[config.mk]
export PLATFORM = asap7
export DESIGN_NAME = rv32i_test_ctrl
export DESIGN_NICKNAME = d
export VERILOG_FILES = /design/src/rtl/rv32i_test_ctrl.sv
export SDC_FILE = /design/constraint.sdc
export NUM_CORES = 1
export LEC_CHECK = 0
export BUFFER_PORTS_ARGS = -buffer_cell BUFx3_ASAP7_75t_R
export CORE_AREA = 0.8 0.8 8.9 9.1
export CORNER = TC
export CTS_BUF_LIST = BUFx4_ASAP7_75t_R
export CTS_CLUSTER_DIAMETER = 25
export CTS_CLUSTER_SIZE = 8
export DETAILED_ROUTE_END_ITERATION = 6
export DIE_AREA = 0 0 9.7 9.9
export MAX_ROUTING_LAYER = M5
export PLACE_DENSITY = 0.83
export SETUP_SLACK_MARGIN = 5.0
export SLEW_MARGIN = 20
export SYNTH_ARGS = -nofsm -noshare
export SYNTH_HDL_FRONTEND = slang
export SYNTH_SLANG_ARGS = --single-unit
[constraint.sdc]
# times in ps, capacitances in fF
create_clock -name clk -period 380 [get_ports clk]
set_clock_uncertainty 15 [all_clocks]
set_input_delay 114 -clock clk [delete_from_list [all_inputs] [get_ports clk]]
set_output_delay 114 -clock clk [all_outputs]
set_load 2 [all_outputs]
[src/rtl/rv32i_test_ctrl.sv]
// Test sequencer for RV32I cores: pulses core reset, runs the cores, and
// collects per-hart pass/fail/timeout verdicts from ecall and gp (x3).
//
// state   | meaning
// --------+-------------------------------------------------------------
// S_IDLE  | cores held in reset, waiting for a fresh start request
// S_RESET | core reset pulse, RST_CYCLES long
// S_RUN   | cores released, watching ecall/gp and the timeout counter
// S_DONE  | verdicts held, waiting for start to drop
module rv32i_test_ctrl #(
    parameter int          NUM_HARTS      = 1,
    parameter int          RST_CYCLES     = 10,
    parameter int          TIMEOUT_CYCLES = 5000,
    parameter int          CNT_W          = 16,
    parameter logic [31:0] PASS_VALUE     = 32'h1
) (
    input  logic                   clk,
    input  logic                   rst_n,
    input  logic                   start,
    input  logic                   abort,
    input  logic [NUM_HARTS-1:0]   ecall,
    input  logic [32*NUM_HARTS-1:0] gp_value,
    output logic                   core_rst_n,
    output logic                   busy,
    output logic                   done,
    output logic [2*NUM_HARTS-1:0] status,
    output logic                   pass_all,
    output logic [CNT_W-1:0]       cycle_count,
    output logic [CNT_W-1:0]       test_count
);

    typedef enum logic [1:0] {S_IDLE, S_RESET, S_RUN, S_DONE} state_t;

    localparam int RW = (RST_CYCLES > 1) ? $clog2(RST_CYCLES) : 1;
    localparam logic [RW-1:0]    RST_LOAD = RW'(RST_CYCLES - 1);
    localparam logic [CNT_W-1:0] TC_LAST  = CNT_W'(TIMEOUT_CYCLES - 1);

    localparam logic [1:0] ST_PEND = 2'd0;
    localparam logic [1:0] ST_PASS = 2'd1;
    localparam logic [1:0] ST_FAIL = 2'd2;
    localparam logic [1:0] ST_TMO  = 2'd3;

    state_t                 state_q, state_d;
    logic [RW-1:0]          rst_cnt_q, rst_cnt_d;
    logic [2*NUM_HARTS-1:0] status_q, status_d;
    logic [CNT_W-1:0]       cyc_q, cyc_d;
    logic [CNT_W-1:0]       tcnt_q, tcnt_d;
    logic                   core_rst_n_q, core_rst_n_d;
    // armed_q goes high once start has been seen low, so a level held across
    // DONE, abort or reset release cannot launch a second test.
    logic                   armed_q, armed_d;

    logic [2*NUM_HARTS-1:0] st_run;
    logic                   any_pend;

    always_ff @(posedge clk or negedge rst_n) begin
        if (!rst_n) begin
            state_q      <= S_IDLE;
            rst_cnt_q    <= '0;
            status_q     <= '0;
            cyc_q        <= '0;
            tcnt_q       <= '0;
            core_rst_n_q <= 1'b0;
            armed_q      <= 1'b0;
        end else begin
            state_q      <= state_d;
            rst_cnt_q    <= rst_cnt_d;
            status_q     <= status_d;
            cyc_q        <= cyc_d;
            tcnt_q       <= tcnt_d;
            core_rst_n_q <= core_rst_n_d;
            armed_q      <= armed_d;
        end
    end

    always_comb begin
        state_d   = state_q;
        rst_cnt_d = rst_cnt_q;
        status_d  = status_q;
        cyc_d     = cyc_q;
        tcnt_d    = tcnt_q;
        armed_d   = start ? armed_q : 1'b1;
        st_run    = status_q;
        any_pend  = 1'b0;

        case (state_q)
            S_IDLE: begin
                if (start && armed_q) begin
                    state_d   = S_RESET;
                    status_d  = '0;
                    cyc_d     = '0;
                    rst_cnt_d = RST_LOAD;
                    armed_d   = 1'b0;
                end
            end
            S_RESET: begin
                if (abort) begin
                    state_d  = S_IDLE;
                    status_d = '0;
                end else if (rst_cnt_q == '0) begin
                    state_d = S_RUN;
                end else begin
                    rst_cnt_d = rst_cnt_q - RW'(1);
                end
            end
            S_RUN: begin
                if (abort) begin
                    state_d  = S_IDLE;
                    status_d = '0;
                end else begin
                    if (cyc_q != '1) begin
                        cyc_d = cyc_q + CNT_W'(1);
                    end
                    for (int h = 0; h < NUM_HARTS; h++) begin
                        if (st_run[2*h +: 2] == ST_PEND && ecall[h]) begin
                            st_run[2*h +: 2] = (gp_value[32*h +: 32] == PASS_VALUE) ?
                                               ST_PASS : ST_FAIL;
                        end
                    end
                    for (int h = 0; h < NUM_HARTS; h++) begin
                        if (st_run[2*h +: 2] == ST_PEND) begin
                            any_pend = 1'b1;
                        end
                    end
                    // An ecall on the terminal cycle has already latched above,
                    // so only harts that stayed silent become timeouts.
                    if (any_pend && cyc_q == TC_LAST) begin
                        for (int h = 0; h < NUM_HARTS; h++) begin
                            if (st_run[2*h +: 2] == ST_PEND) begin
                                st_run[2*h +: 2] = ST_TMO;
                            end
                        end
                        any_pend = 1'b0;
                    end
                    status_d = st_run;
                    if (!any_pend) begin
                        state_d = S_DONE;
                        tcnt_d  = tcnt_q + CNT_W'(1);
                    end
                end
            end
            S_DONE: begin
                if (!start) begin
                    state_d = S_IDLE;
                end
            end
            default: state_d = S_IDLE;
        endcase

        core_rst_n_d = (state_d == S_RUN);
    end

    always_comb begin
        pass_all = (state_q == S_DONE);
        for (int h = 0; h < NUM_HARTS; h++) begin
            if (status_q[2*h +: 2] != ST_PASS) begin
                pass_all = 1'b0;
            end
        end
    end

    assign core_rst_n  = core_rst_n_q;
    assign busy        = (state_q == S_RESET) || (state_q == S_RUN);
    assign done        = (state_q == S_DONE);
    assign status      = status_q;
    assign cycle_count = cyc_q;
    assign test_count  = tcnt_q;

endmodule

# Word-level counts from Yosys, hierarchy flattened
# Index checks and enable logic that the tools add are counted.
totals:
  regBits: 42
  input_bits: 37
  output_inout_bits: 38
  word_cells: 76
op_classes:
  addsub: 3
  eq_ne: 14
  mux: 35
  bitwise_logic: 2
  reduce_logical: 15
ops:
  columns: ["op", "n"]
  rows:
  - ["two-way mux 16 bit", 3]
  - ["adder 16 x 1 -> 16 bit (second input constant)", 2]
  - ["equality test 32 x 1 -> 1 bit (second input constant)", 1]
  - ["case mux 16 bit (2 select lines)", 1]
  - ["two-way mux 2 bit", 15]
  - ["equality test 16 x 13 -> 1 bit (second input constant)", 1]
  - ["!= test 16 bit (second input constant)", 1]
  - ["two-way mux 4 bit", 3]
  - ["!= test 2 bit (second input constant)", 6]
  - ["two-way mux 1 bit", 10]
  - ["case mux 2 bit (4 select lines)", 1]
  - ["case mux 4 bit (2 select lines)", 1]
  - ["AND reduction 4 bit", 2]
  - ["equality test 2 bit (second input constant)", 3]
  - ["logical NOT 2 bit", 3]
  - ["case mux 2 bit (3 select lines)", 1]
  - ["AND reduction 3 bit", 2]
  - ["logical NOT 4 bit", 1]
  - ["nonzero test 2 bit", 2]
  - ["subtractor 4 x 1 -> 4 bit (second input constant)", 1]
  - ["logical AND 1 bit", 3]
  - ["nonzero test 3 bit", 1]
  - ["equality test 2 x 1 -> 1 bit (second input constant)", 1]
  - ["!= test 2 x 1 -> 1 bit (second input constant)", 1]
  - ["other kinds (2)", 3]

# Logic depth before layout (Yosys ltp)
# Gate-level depths: netlist (run 1).
depth:
  depth_word: 17
  ltp_mapped: 8
  mapped_depth_nobuf: 6

# Worst setup path before layout (run 1)
# Ideal clock, no wire load.
synth_path:
  path_type: "register to register"
  from: "reg cyc_q[0], in the netlist cycle_count[0]"
  to: "reg cyc_q[5], in the netlist cycle_count[5]"
  setup_ps: 18.8
  arrival_ps: 332.3
  required_time_ps: 346.2
  path_slack_ps: 13.9
  stages_incl_launch_ff: 7
  n_path_buf: 0
  synth_period_minus_slack_ps: 366.1
  cell_sequence: "DFFASRHQNx1 OR3x1 OR5x1 OR5x1 AOI21x1 OA21x2 AO21x2"
synth_via:
  elab_chain_len: 4
  elab_cells_between_ends: 7
  classes_between: "1 x add/sub; 2 x eq/ne; 3 x mux; 1 x reduce/logical"
synth_rtl:
  columns: ["element", "line_no", "rtl"]
  rows:
  - ["from (decl)", "46", "logic [CNT_W-1:0] cyc_q, cyc_d;"]
  - ["from (signal assigned)", "69", "cyc_q <= cyc_d;"]
  - ["adder 16 x 1 -> 16 bit", "112", "cyc_d = cyc_q + CNT_W'(1);"]
  - ["two-way mux 16 bit", "111", "if (cyc_q != '1) begin"]
  - ["two-way mux 16 bit", "107", "if (abort) begin"]
  - ["case mux 16 bit (2 select lines)", "86", "case (state_q)"]
# Parallel ways exist; a longest one is shown, timed or not. The select of a mux whose other input is x is not followed.
# A chain may end at the register's enable or synchronous reset.

# Worst setup path in the final report (run 1)
layout_path:
  from: "reg cyc_q[1], in the netlist cycle_count[1]"
  to: "reg cyc_q[9], in the netlist cycle_count[9]"
# The elaborated chain is that of the path after synthesis.

==> results by group, run 1 <==
Clocking
  – Post-CTS Hold Fix Bufs: 0
  – Clock root cell: BUFx4
  – Inserted Clock Buffers: 5
  – CTS H-tree lvls: 2
  – Clock Path Buffers: 2
  – Clk slew on worst S/H paths: 26 ps
  – CTS sink count: 42
  – Clk Latency, worst-skew pair: 57 ps
  – CTS tree: built

Place
  – Post-DP HPWL: 563 um
  – Placed Cells: ~440
  – Routability congestion estimate: 0.585
  – Buffers added on ports: 74

Synth
  – Synth Cell Area: 35.2 um^2
  – Netlist cell types: 24
  – Average cell area after synthesis: 0.134 um^2
  – Primary FF master, synth: DFFASRHQNx1
  – Mapped Cells: 262
  – Share of the synthesized area in the top cell type: 0.452
  – Synth warn: 1
  – Synth top area cells: DFFASRHQNx1 (45%), INVx1 (6.6%), XNOR2x2 (6.4%)
  – Post-synthesis sequential area ratio: 0.452
  – Dominant cell type by area after synthesis: DFFASRHQNx1
  – Async S/R FF share, synth: 1.00
  – #FFs+latches synth: 42

Route
  – Final antenna-violating net count: 0
  – WL final: 718 um
  – Routed wire per std cell: around 1.6 um
  – Avg Vias per Cell: 6.46
  – TritonRoute pass-1 iters: 4
  – Vias post-DR: slightly below 3000
  – Iter 0 DRT Violations: 32
  – Post-route DRC: 0

Die
  – Starting Density: 0.540
  – DIE AREA: roughly 96 um^2
  – Boundary Pins: 75
  – Die X: 9.70 um
  – FP Rows: 30
  – Die Y: 9.90 um
  – Placeable Area: 65.2 um^2

Critical path
  – CP max FO: 10
  – Slowest CP cell: DFFASRHQNx1
  – CP Launch Type: flop
  – Crit-path max cell delay: 73 ps
  – Required @ worst endpoint: 406 ps
  – Critical path cell sequence: OR3x1 -> OR5x1 -> OR5x1 -> NAND2x2 -> OA211x2 -> AO21x2
  – CP arrival: 389 ps
  – Crit path kind: flop to flop
  – Crit. End Element: flop
  – Reg2reg path depth: 6
  – Critical path's most frequent cell: OR5x1

Power and ir drop
  – Leak: 41.5 nW
  – Peak supply drop: 2.14 mV
  – Pwr Density: 4080 nW/um^2

GRT
  – GRT Resource Usage Total: 0.121
  – Vias in the first global route: roughly 2700
  – Largest net degree at the start of global routing: 43
  – First-pass GRT wire length: 1190 um
  – GR Overflow Total: 0

Finish
  – Layout Cells excl Fill: 450
  – Layout Nets: 426
  – Area Growth Syn to Fin: 32.5%
  – Area of the multi-input gates: 16.2 um^2
  – ANT cells: 0
  – Fillers: approximately 350
  – Post-layout util: 0.716
  – Share of cells above drive strength 1: 0.364
  – Storage element area: 15.9 um^2

Run
  – Max cap viols: 0

Timing
  – Slew margin rel.: 0.594
  – Worst Tran Pin Value: 130 ps
  – Fin. max-slew vios: 0
  – RSZ-0062 raised after global routing: no
  – Count of final hold-check violations: 0
  – Final Cycle Share: 0.956
  – Setup TNS: 0 ps
  – Setup violations, final: 0
  – Minimum clock period: 363 ps
  – F_max: 2.75 GHz

Worst hold path
  – WHS Path Cells: 1
  – Worst hold path class: flop to flop

Status
  – Status: finished clean
[critical path: cells and delay by family (launching register included)]
kind	cells	cell delay (ps)
AOI/OAI and AO/OA	2	53
DFF	1	73
and+or+nand+nor	4	203
[final timing paths]
check | start | end | slack (ps)
worst max-delay path | cycle_count[1] | cycle_count[9] | 17
worst max register to register | cycle_count[1] | cycle_count[9] | 17
worst min register to register | rst_cnt_q[3] | rst_cnt_q[3] | 41
worst min-delay path | rst_cnt_q[3] | rst_cnt_q[3] | 41
max in group asynchronous | rst_n | cycle_count[4] | 261
min in group asynchronous | rst_n | rst_cnt_q[3] | 57
[metrics by stage]
step	power, mW	hold slack, ps	instance area [um^2]	worst slack (ps)
6_report	0.190	40.8	46.6	16.5
5_1_grt	0.197	44.0	46.6	9.15
4_1_cts	0.190	41.8	46.3	9.96
3_5_place_dp	0.118	42.7	45.3	1.62
3_3_place_gp	0.117	41.2	45.3	5.61
2_1_floorplan	0.104	39.4	37.0	13.9
[area by class of cell]
| class | count | share of cell area |
|---|---|---|
| multi-input cells | 157 | 0.348 |
| flip-flops and latches | 42 | 0.341 |
| repair buffers | 88 | 0.168 |
| inverters | 53 | 0.0497 |
| tie cells | 42 | 0.0394 |
| well taps | 60 | 0.0375 |
| clock buffers | 5 | 0.0109 |
| clock inverters | 3 | 0.00531 |
[cell usage after synthesis (6+ instances only)]
cell type	instances
AND3x1	12
AO21x1	18
AO21x2	10
BUFx2	8
DFFASRHQNx1	42
INVx1	53
NAND2x1	11
NOR2x1	6
OA211x2	6
OAI21x1	7
OR3x1	19
OR4x1	20
OR5x1	8
XNOR2x2	14
[layout by cell type (no fill, tap or decap)]
cell type    netlist  routed
AND2x2             5       5
DFFASRHQNx1       42      42
OA21x2             5       5
BUFx4              0       5
OR5x1              8       8
AOI21x1            3       3
TIEHIx1            1      42
INVx5              0       1
AO221x1            1       1
OR3x1             19      19
OA211x2            6       6
OR2x2              5       5
OR4x1             20      20
AO21x2            10      10
BUFx6f             1       2
XNOR2x2           14      14
AOI22x1            1       1
INVx1             53      53
OAI21x1            7       7
INVx3              0       2
NAND2x2            0       1
AND4x1             5       5
NAND2x1           11      10
AO21x1            18      18
NOR2x1             6       6
BUFx3              0      86
AND3x1            12      12
AO32x1             1       1
[per-layer routing]
layer	wire length (um)	share of wire	global-route usage
M7	0	0	-
M6	0	0	-
M5	24	0.033	0.0267
M4	82	0.11	0.0265
M3	343	0.48	0.189
M2	268	0.37	0.214
[power breakdown]
part | switching [mW] | internal (mW) | leakage, nW
sequential | 0.00256 | 0.0797 | 6.21
clock | 0.0453 | 0.0278 | 0.878
combinational | 0.0175 | 0.0174 | 34.4
total | 0.0653 | 0.125 | 41.5
[sequential cells by signal (all words and copies together), names as in the netlist]
signal / flops
armed_q: 1
core_rst_n: 1
cycle_count: 16
rst_cnt_q: 4
state_q: 2
status: 2
test_count: 16
[cell families after synthesis]
family                    Yosys count  synth area share
buffers and inverters              62            0.0866
other                               1           0.00124
and+or+nand+nor                    91             0.243
AOI/OAI and AO/OA                  52             0.153
xor gates and xnor gates           14            0.0638
DFF                                42             0.452
[timing repair]
| item | 4_1_cts | 5_1_grt |
|---|---|---|
| pin swaps | 0 | 2 |
| setup endpoints to repair | 3 | 7 |
| gates resized for setup | 1 | 0 |
| setup buffers | 2 | 3 |
| endpoints found under the hold margin | 0 | 0 |
(Power assumes the default switching activity.)
==> run 2, diff against run 1 <==
--- a/config.mk
+++ b/config.mk
@@ -5,16 +5,17 @@
 export SDC_FILE = /design/constraint.sdc
 export NUM_CORES = 1
 export LEC_CHECK = 0
+export ABC_AREA = 1
 export BUFFER_PORTS_ARGS = -buffer_cell BUFx3_ASAP7_75t_R
-export CORE_AREA = 0.8 0.8 8.9 9.1
+export CORE_AREA = 0.8 0.8 9.8 10
 export CORNER = TC
 export CTS_BUF_LIST = BUFx4_ASAP7_75t_R
 export CTS_CLUSTER_DIAMETER = 25
 export CTS_CLUSTER_SIZE = 8
 export DETAILED_ROUTE_END_ITERATION = 6
-export DIE_AREA = 0 0 9.7 9.9
+export DIE_AREA = 0 0 10.6 10.8
 export MAX_ROUTING_LAYER = M5
-export PLACE_DENSITY = 0.83
+export PLACE_DENSITY = 0.82
 export SETUP_SLACK_MARGIN = 5.0
 export SLEW_MARGIN = 20
 export SYNTH_ARGS = -nofsm -noshare
==> run 2 against run 1 <==
Compared with the run above: critical path depth shrank 2; via count rose by 9.6%; sequential share of layout area decreased by 5.5 points; die area is 19% higher; register-to-register slack improved by 20 ps; combinational power grew to 13 times the previous value; clock power is 3% lower; worst setup slack improved by 4.3 ps; synthesized cell count rose by 27%; critical endpoint is now busy; largest cell class unchanged.
==> results by group, run 2 <==
Status
  – Status: finished clean

Worst hold path
  – Hold Crit Start: test_count[15]
  – Hold Path End: test_count[15]
  – Worst hold path class: flop to flop
  – WHS Path Cells: 1

Finish
  – Post-layout util: 0.676
  – Most frequent cells in the layout: BUFx3 (81), INVx1 (52), NOR2x1 (48)
  – Share of cells above drive strength 1: 0.341
  – Area Growth Syn to Fin: 25.4%
  – Commonest non-fill, non-tap cell in the layout: BUFx3
  – ANT cells: 0
  – Layout Nets: 497

Die
  – Placeable Area: 82.3 um^2
  – Die Y: 10.8 um
  – FP Rows: 34
  – Starting Density: 0.539
  – Boundary Pins: 75
  – Die X: 10.6 um
  – DIE AREA: 114 um^2

Synth
  – Mapped Cells: 333
  – Average cell area after synthesis: 0.133 um^2
  – Synth top area cells: DFFASRHQNx1 (36%), NOR2x1 (9.5%), INVx1 (5.1%)
  – Share of the synthesized area in the top cell type: 0.359
  – Main combinational cell family by area after synthesis: simple AND/OR/NAND/NOR gates
  – Adder-Cell Fraction of Synth Area: 0
  – Most numerous cell in the Yosys netlist: INVx1
  – Dominant cell type by area after synthesis: DFFASRHQNx1
  – Post-synthesis compound-gate area fraction: 0.148
  – Top post-synthesis cells by count: INVx1 (52), NOR2x1 (48), DFFASRHQNx1 (42), NAND2x1 (26), AND3x1 (17)
  – XOR/XNOR Fraction of Synth Area: 0.0437
  – Simple-gate share of the synthesized area: 0.365
  – Primary FF master, synth: DFFASRHQNx1
  – Netlist cell types: 32
  – Async S/R FF share, synth: 1.00
  – Post-synthesis sequential area ratio: 0.359
  – Synth warn: 1
  – Synth Cell Area: 44.4 um^2
  – #FFs+latches synth: 42

GRT
  – GR Overflow Total: 0
  – M4 Use GR: 0.0257
  – GR M2 Demand/Resource: 0.191
  – Largest net degree at the start of global routing: 43
  – Vias in the first global route: 3113
  – GR Layer Usage M3: 0.186
  – GRT Resource Usage Total: 0.115
  – First-pass GRT wire length: 1310 um
  – Gr busiest metal: M2

Critical path
  – Crit. End Element: output port
  – Crit path kind: flop to output port
  – Reg2reg path depth: 10
  – Required @ worst endpoint: 251 ps
  – FF-to-FF Start: cycle_count[0]
  – R2R Setup Slk: 37 ps
  – CP arrival: ~230 ps
  – CP max FO: 5
  – CP Launch Type: flop
  – Critical register-to-register path endpoint: cycle_count[7]

Timing
  – Setup TNS: 0 ps
  – Count of final hold-check violations: 0
  – Worst Tran Pin Value: 134 ps
  – RSZ-0062 raised after global routing: no
  – Minimum clock period: 359 ps
  – Slew margin rel.: 0.582
  – Hold slack final: around 41 ps
  – Final Cycle Share: 0.945
  – Fin. max-slew vios: 0
  – F_max: around 2.8 GHz
  – Setup violations, final: 0

Clocking
  – CTS sink count: 42
  – Clock root cell: BUFx4
  – Inserted Clock Buffers: 5
  – Post-CTS Hold Fix Bufs: 0
  – CTS tree: built
  – Postcts setup bufs: 0
  – Clk Latency, worst-skew pair: 58 ps
  – Clk slew on worst S/H paths: about 26 ps
  – PostCTS Resize Cnt: 0
  – CTS H-tree lvls: 2
  – Clock Path Buffers: 2

Route
  – Iter 0 DRT Violations: 65
  – Routed wire per std cell: 1.50 um
  – Avg Vias per Cell: 6.02
  – Post-route DRC: 0
  – WL final: 794 um
  – Final antenna-violating net count: 0
  – Vias post-DR: ~3200
  – TritonRoute pass-1 iters: 4

Power and ir drop
  – Leak: around 42 nW
  – Pwr Density: 14200 nW/um^2
  – Peak supply drop: 3.90 mV

Place
  – Post-DP HPWL: between 600 and 700 um
  – Routability congestion estimate: 0.632
  – Buffers added on ports: 74

Run
  – Max cap viols: 0
-- run 2: critical path: stages, from the launching register on --
cell and delay, ps:
DFFASRHQNx1 79, INVx1 30, NOR2x1 17, OR2x2 27, BUFx3 19
-- run 2: worst max path at each step --
stage / startpoint / endpoint / slack (ps) / cells after the start
2_1_floorplan: abort / cycle_count[10] / 36 / 7
3_3_place_gp: test_count[1] / test_count[13] / 43 / 10
3_5_place_dp: cycle_count[0] / cycle_count[7] / 41 / 10
4_1_cts: state_q[1] / busy / 21 / 4
5_1_grt: state_q[0] / busy / 12 / 4
6_report: state_q[1] / busy / 21 / 4
-- run 2: cell type report --
type,count,area (um^2)
sequential,42,15.9
clock inverter,3,0.204
fill,468,26.6
timing repair buffer,84,7.52
tie,42,1.84
multi-input combinational,222,24.7
inverter,63,2.96
clock buffer,5,0.510
tap,68,1.98
-- run 2: metal layers --
layer / vias to the layer above / routed length (um) / part of all wire
M7: - / 0 / 0
M6: 0 / 0 / 0
M5: 0 / 47 / 0.059
M4: 61 / 66 / 0.083
M3: 174 / 397 / 0.50
M2: 1688 / 283 / 0.36
M1: 1262 / - / -
-- run 2: cell families (layout without fill, tap and decap cells) --
group / Yosys count / count (layout)
flip-flops: 42 / 42
buffers and inverters: 68 / 155
XOR/XNOR: 12 / 12
other: 1 / 42
AO/OA/AOI/OAI: 60 / 60
AND/OR/NAND/NOR: 150 / 150
-- run 2: report_power, final --
part | switching [mW] | internal (mW) | total, mW
registers | 0.0647 | 0.197 | 0.262
logic | 0.247 | 0.208 | 0.456
clock network | 0.0445 | 0.0265 | 0.0710
total | 0.356 | 0.432 | 0.789
-- run 2: metrics by stage --
step,std cells,total power [mW],setup slack [ps],instance area (um^2)
final,529,0.789,20.9,55.7
after global routing,529,0.822,12.1,55.7
after detailed placement,521,0.723,41.5,54.9
after global placement,521,0.718,43.4,54.9
after floorplan,374,0.608,35.5,46.2
after CTS,529,0.793,20.5,55.7
==> run 3, diff against run 2 <==
--- a/config.mk
+++ b/config.mk
@@ -6,16 +6,17 @@
 export NUM_CORES = 1
 export LEC_CHECK = 0
 export ABC_AREA = 1
+export ABC_CLOCK_PERIOD_IN_PS = 425
 export BUFFER_PORTS_ARGS = -buffer_cell BUFx3_ASAP7_75t_R
-export CORE_AREA = 0.8 0.8 9.8 10
+export CORE_AREA = 0.8 0.8 9.6 9.8
 export CORNER = TC
 export CTS_BUF_LIST = BUFx4_ASAP7_75t_R
 export CTS_CLUSTER_DIAMETER = 25
 export CTS_CLUSTER_SIZE = 8
 export DETAILED_ROUTE_END_ITERATION = 6
-export DIE_AREA = 0 0 10.6 10.8
+export DIE_AREA = 0 0 10.4 10.6
 export MAX_ROUTING_LAYER = M5
-export PLACE_DENSITY = 0.82
+export PLACE_DENSITY = 0.85
 export SETUP_SLACK_MARGIN = 5.0
 export SLEW_MARGIN = 20
 export SYNTH_ARGS = -nofsm -noshare
==> constraint.sdc (replaced) <==
# times in ps, capacitances in fF
create_clock -name clk -period 425 [get_ports clk]
set_clock_uncertainty 15 [all_clocks]
set_input_delay 127.5 -clock clk [delete_from_list [all_inputs] [get_ports clk]]
set_output_delay 127.5 -clock clk [all_outputs]
set_load 2 [all_outputs]
==> run 3 against run 2 <==
Compared with the run above: via count grew 0.69%; clock-buffer cell count is 1 higher; clock power shrank 7.9%; global-route usage up 0.99 points; hold slack better by 0.49 ps; critical path type unchanged; largest cell class unchanged; largest power group unchanged.
==> results by group, run 3 (synthesis gave the netlist of run 2 again) <==
Clocking
  – Inserted Clock Buffers: 5
  – Clk slew on worst S/H paths: roughly 25 ps
  – Clk Latency, worst-skew pair: 57 ps
  – Postcts setup bufs: 0
  – CTS tree: built
  – CTS sink count: 42
  – Clock Path Buffers: 2
  – Post-CTS Hold Fix Bufs: 0
  – Clock root cell: BUFx4
  – PostCTS Resize Cnt: 0
  – CTS H-tree lvls: 2

GRT
  – Largest net degree at the start of global routing: 43
  – Vias in the first global route: about 3200
  – GRT Resource Usage Total: 0.125
  – GR M2 Demand/Resource: 0.205
  – First-pass GRT wire length: 1410 um
  – Gr busiest metal: M2
  – GR Layer Usage M3: 0.200
  – M4 Use GR: 0.0258
  – GR Overflow Total: 0

Power and ir drop
  – Peak supply drop: between 3 and 4 mV
  – Leak: 40.8 nW
  – Pwr Density: 12800 nW/um^2

Die
  – Die X: 10.4 um
  – Placeable Area: 77.9 um^2
  – FP Rows: 33
  – Starting Density: 0.569
  – DIE AREA: 110 um^2
  – Die Y: 10.6 um
  – Boundary Pins: 75

Route
  – Final antenna-violating net count: 0
  – WL final: 822 um
  – TritonRoute pass-1 iters: 4
  – Vias post-DR: between 3000 and 4000
  – Post-route DRC: 0
  – Avg Vias per Cell: 6.16
  – Routed wire per std cell: 1.58 um
  – Iter 0 DRT Violations: 67

Critical path
  – Crit path kind: flop to output port
  – CP arrival: 267 ps
  – Crit path launch: state_q[0]
  – CP Launch Type: flop
  – Crit. End Element: output port
  – R2R Setup Slk: between 40 and 50 ps
  – Required @ worst endpoint: 283 ps
  – Crit-path max cell delay: between 80 and 90 ps
  – Reg2reg path depth: 9
  – Critical path cell sequence: INVx1 -> NOR2x1 -> OR2x2 -> BUFx3
  – FF-to-FF Start: cycle_count[0]
  – Critical register-to-register path endpoint: cycle_count[8]
  – CP max FO: 10
  – Slowest CP cell: DFFASRHQNx1

Timing
  – Minimum clock period: 409 ps
  – Worst Tran Pin Value: 158 ps
  – Final Cycle Share: 0.963
  – Fin. max-slew vios: 0
  – F_max: 2.44 GHz
  – Count of final hold-check violations: 0
  – Setup TNS: 0 ps
  – RSZ-0062 raised after global routing: no
  – Hold slack final: roughly 41 ps
  – Setup violations, final: 0
  – Slew margin rel.: 0.506

Finish
  – Most frequent cells in the layout: BUFx3 (77), INVx1 (52), NOR2x1 (48)
  – Layout Nets: 491
  – Share of cells above drive strength 1: 0.332
  – Area Growth Syn to Fin: 23.8%
  – ANT cells: 0
  – Commonest non-fill, non-tap cell in the layout: BUFx3

Place
  – Buffers added on ports: 74
  – Routability congestion estimate: 0.615
  – Post-DP HPWL: roughly 650 um

Worst hold path
  – Hold Path End: test_count[14]
  – Worst hold path class: flop to flop
  – Hold Crit Start: test_count[14]
  – WHS Path Cells: 1

Status
  – Status: finished clean

Run
  – Max cap viols: 0
## run 3: cell types whose count changed in the layout (fill, tap and decap cells not counted)
cell and change:
INVx4 -1, BUFx3 -4, BUFx6f -2, BUFx4 +1
## run 3: stage by stage
step	util	setup slack [ps]	total power, mW	instance area (um^2)	instances
global route	0.705	7.36	0.732	55.0	521
floorplan	-	67.0	0.543	46.2	374
CTS	0.705	16.9	0.706	55.0	521
global placement	0.696	49.3	0.635	54.2	513
finish	0.705	15.6	0.704	55.0	521
detailed placement	0.696	48.6	0.641	54.2	513
## run 3: worst max-delay path by stage
stage | endpoint | slack, ps | cells after the start
2_1_floorplan | cycle_count[10] | 67 | 7
3_3_place_gp | cycle_count[4] | 49 | 9
3_5_place_dp | cycle_count[8] | 49 | 9
4_1_cts | busy | 17 | 4
5_1_grt | busy | 7 | 4
6_report | busy | 16 | 4
## run 3: layout make-up
cell class	count	area (um^2)
inverters	63	2.96
clock inverters	2	0.117
tie cells	42	1.84
clock buffers	6	0.612
well taps	66	1.92
multi-input cells	222	24.7
flip-flops and latches	42	15.9
fillers	416	23.0
repair buffers	78	6.88
## run 3: power by group
part	switching [mW]	leakage (nW)	total [mW]	internal, mW
combinational	0.219	32.5	0.400	0.181
clock	0.0387	0.819	0.0654	0.0267
sequential	0.0618	7.42	0.238	0.177
## run 3: layer usage
layer	wire length [um]	vias to the layer above
M1	-	1250
M2	287	1713
M3	417	181
M4	58	63
M5	59	0
M6	0	0
M7	0	-
## run 3: critical path, delay by kind of cell, from the launching register on
kind	cells	cell delay, ps
buffers and inverters	2	45
and+or+nand+nor	2	83
DFF	1	81
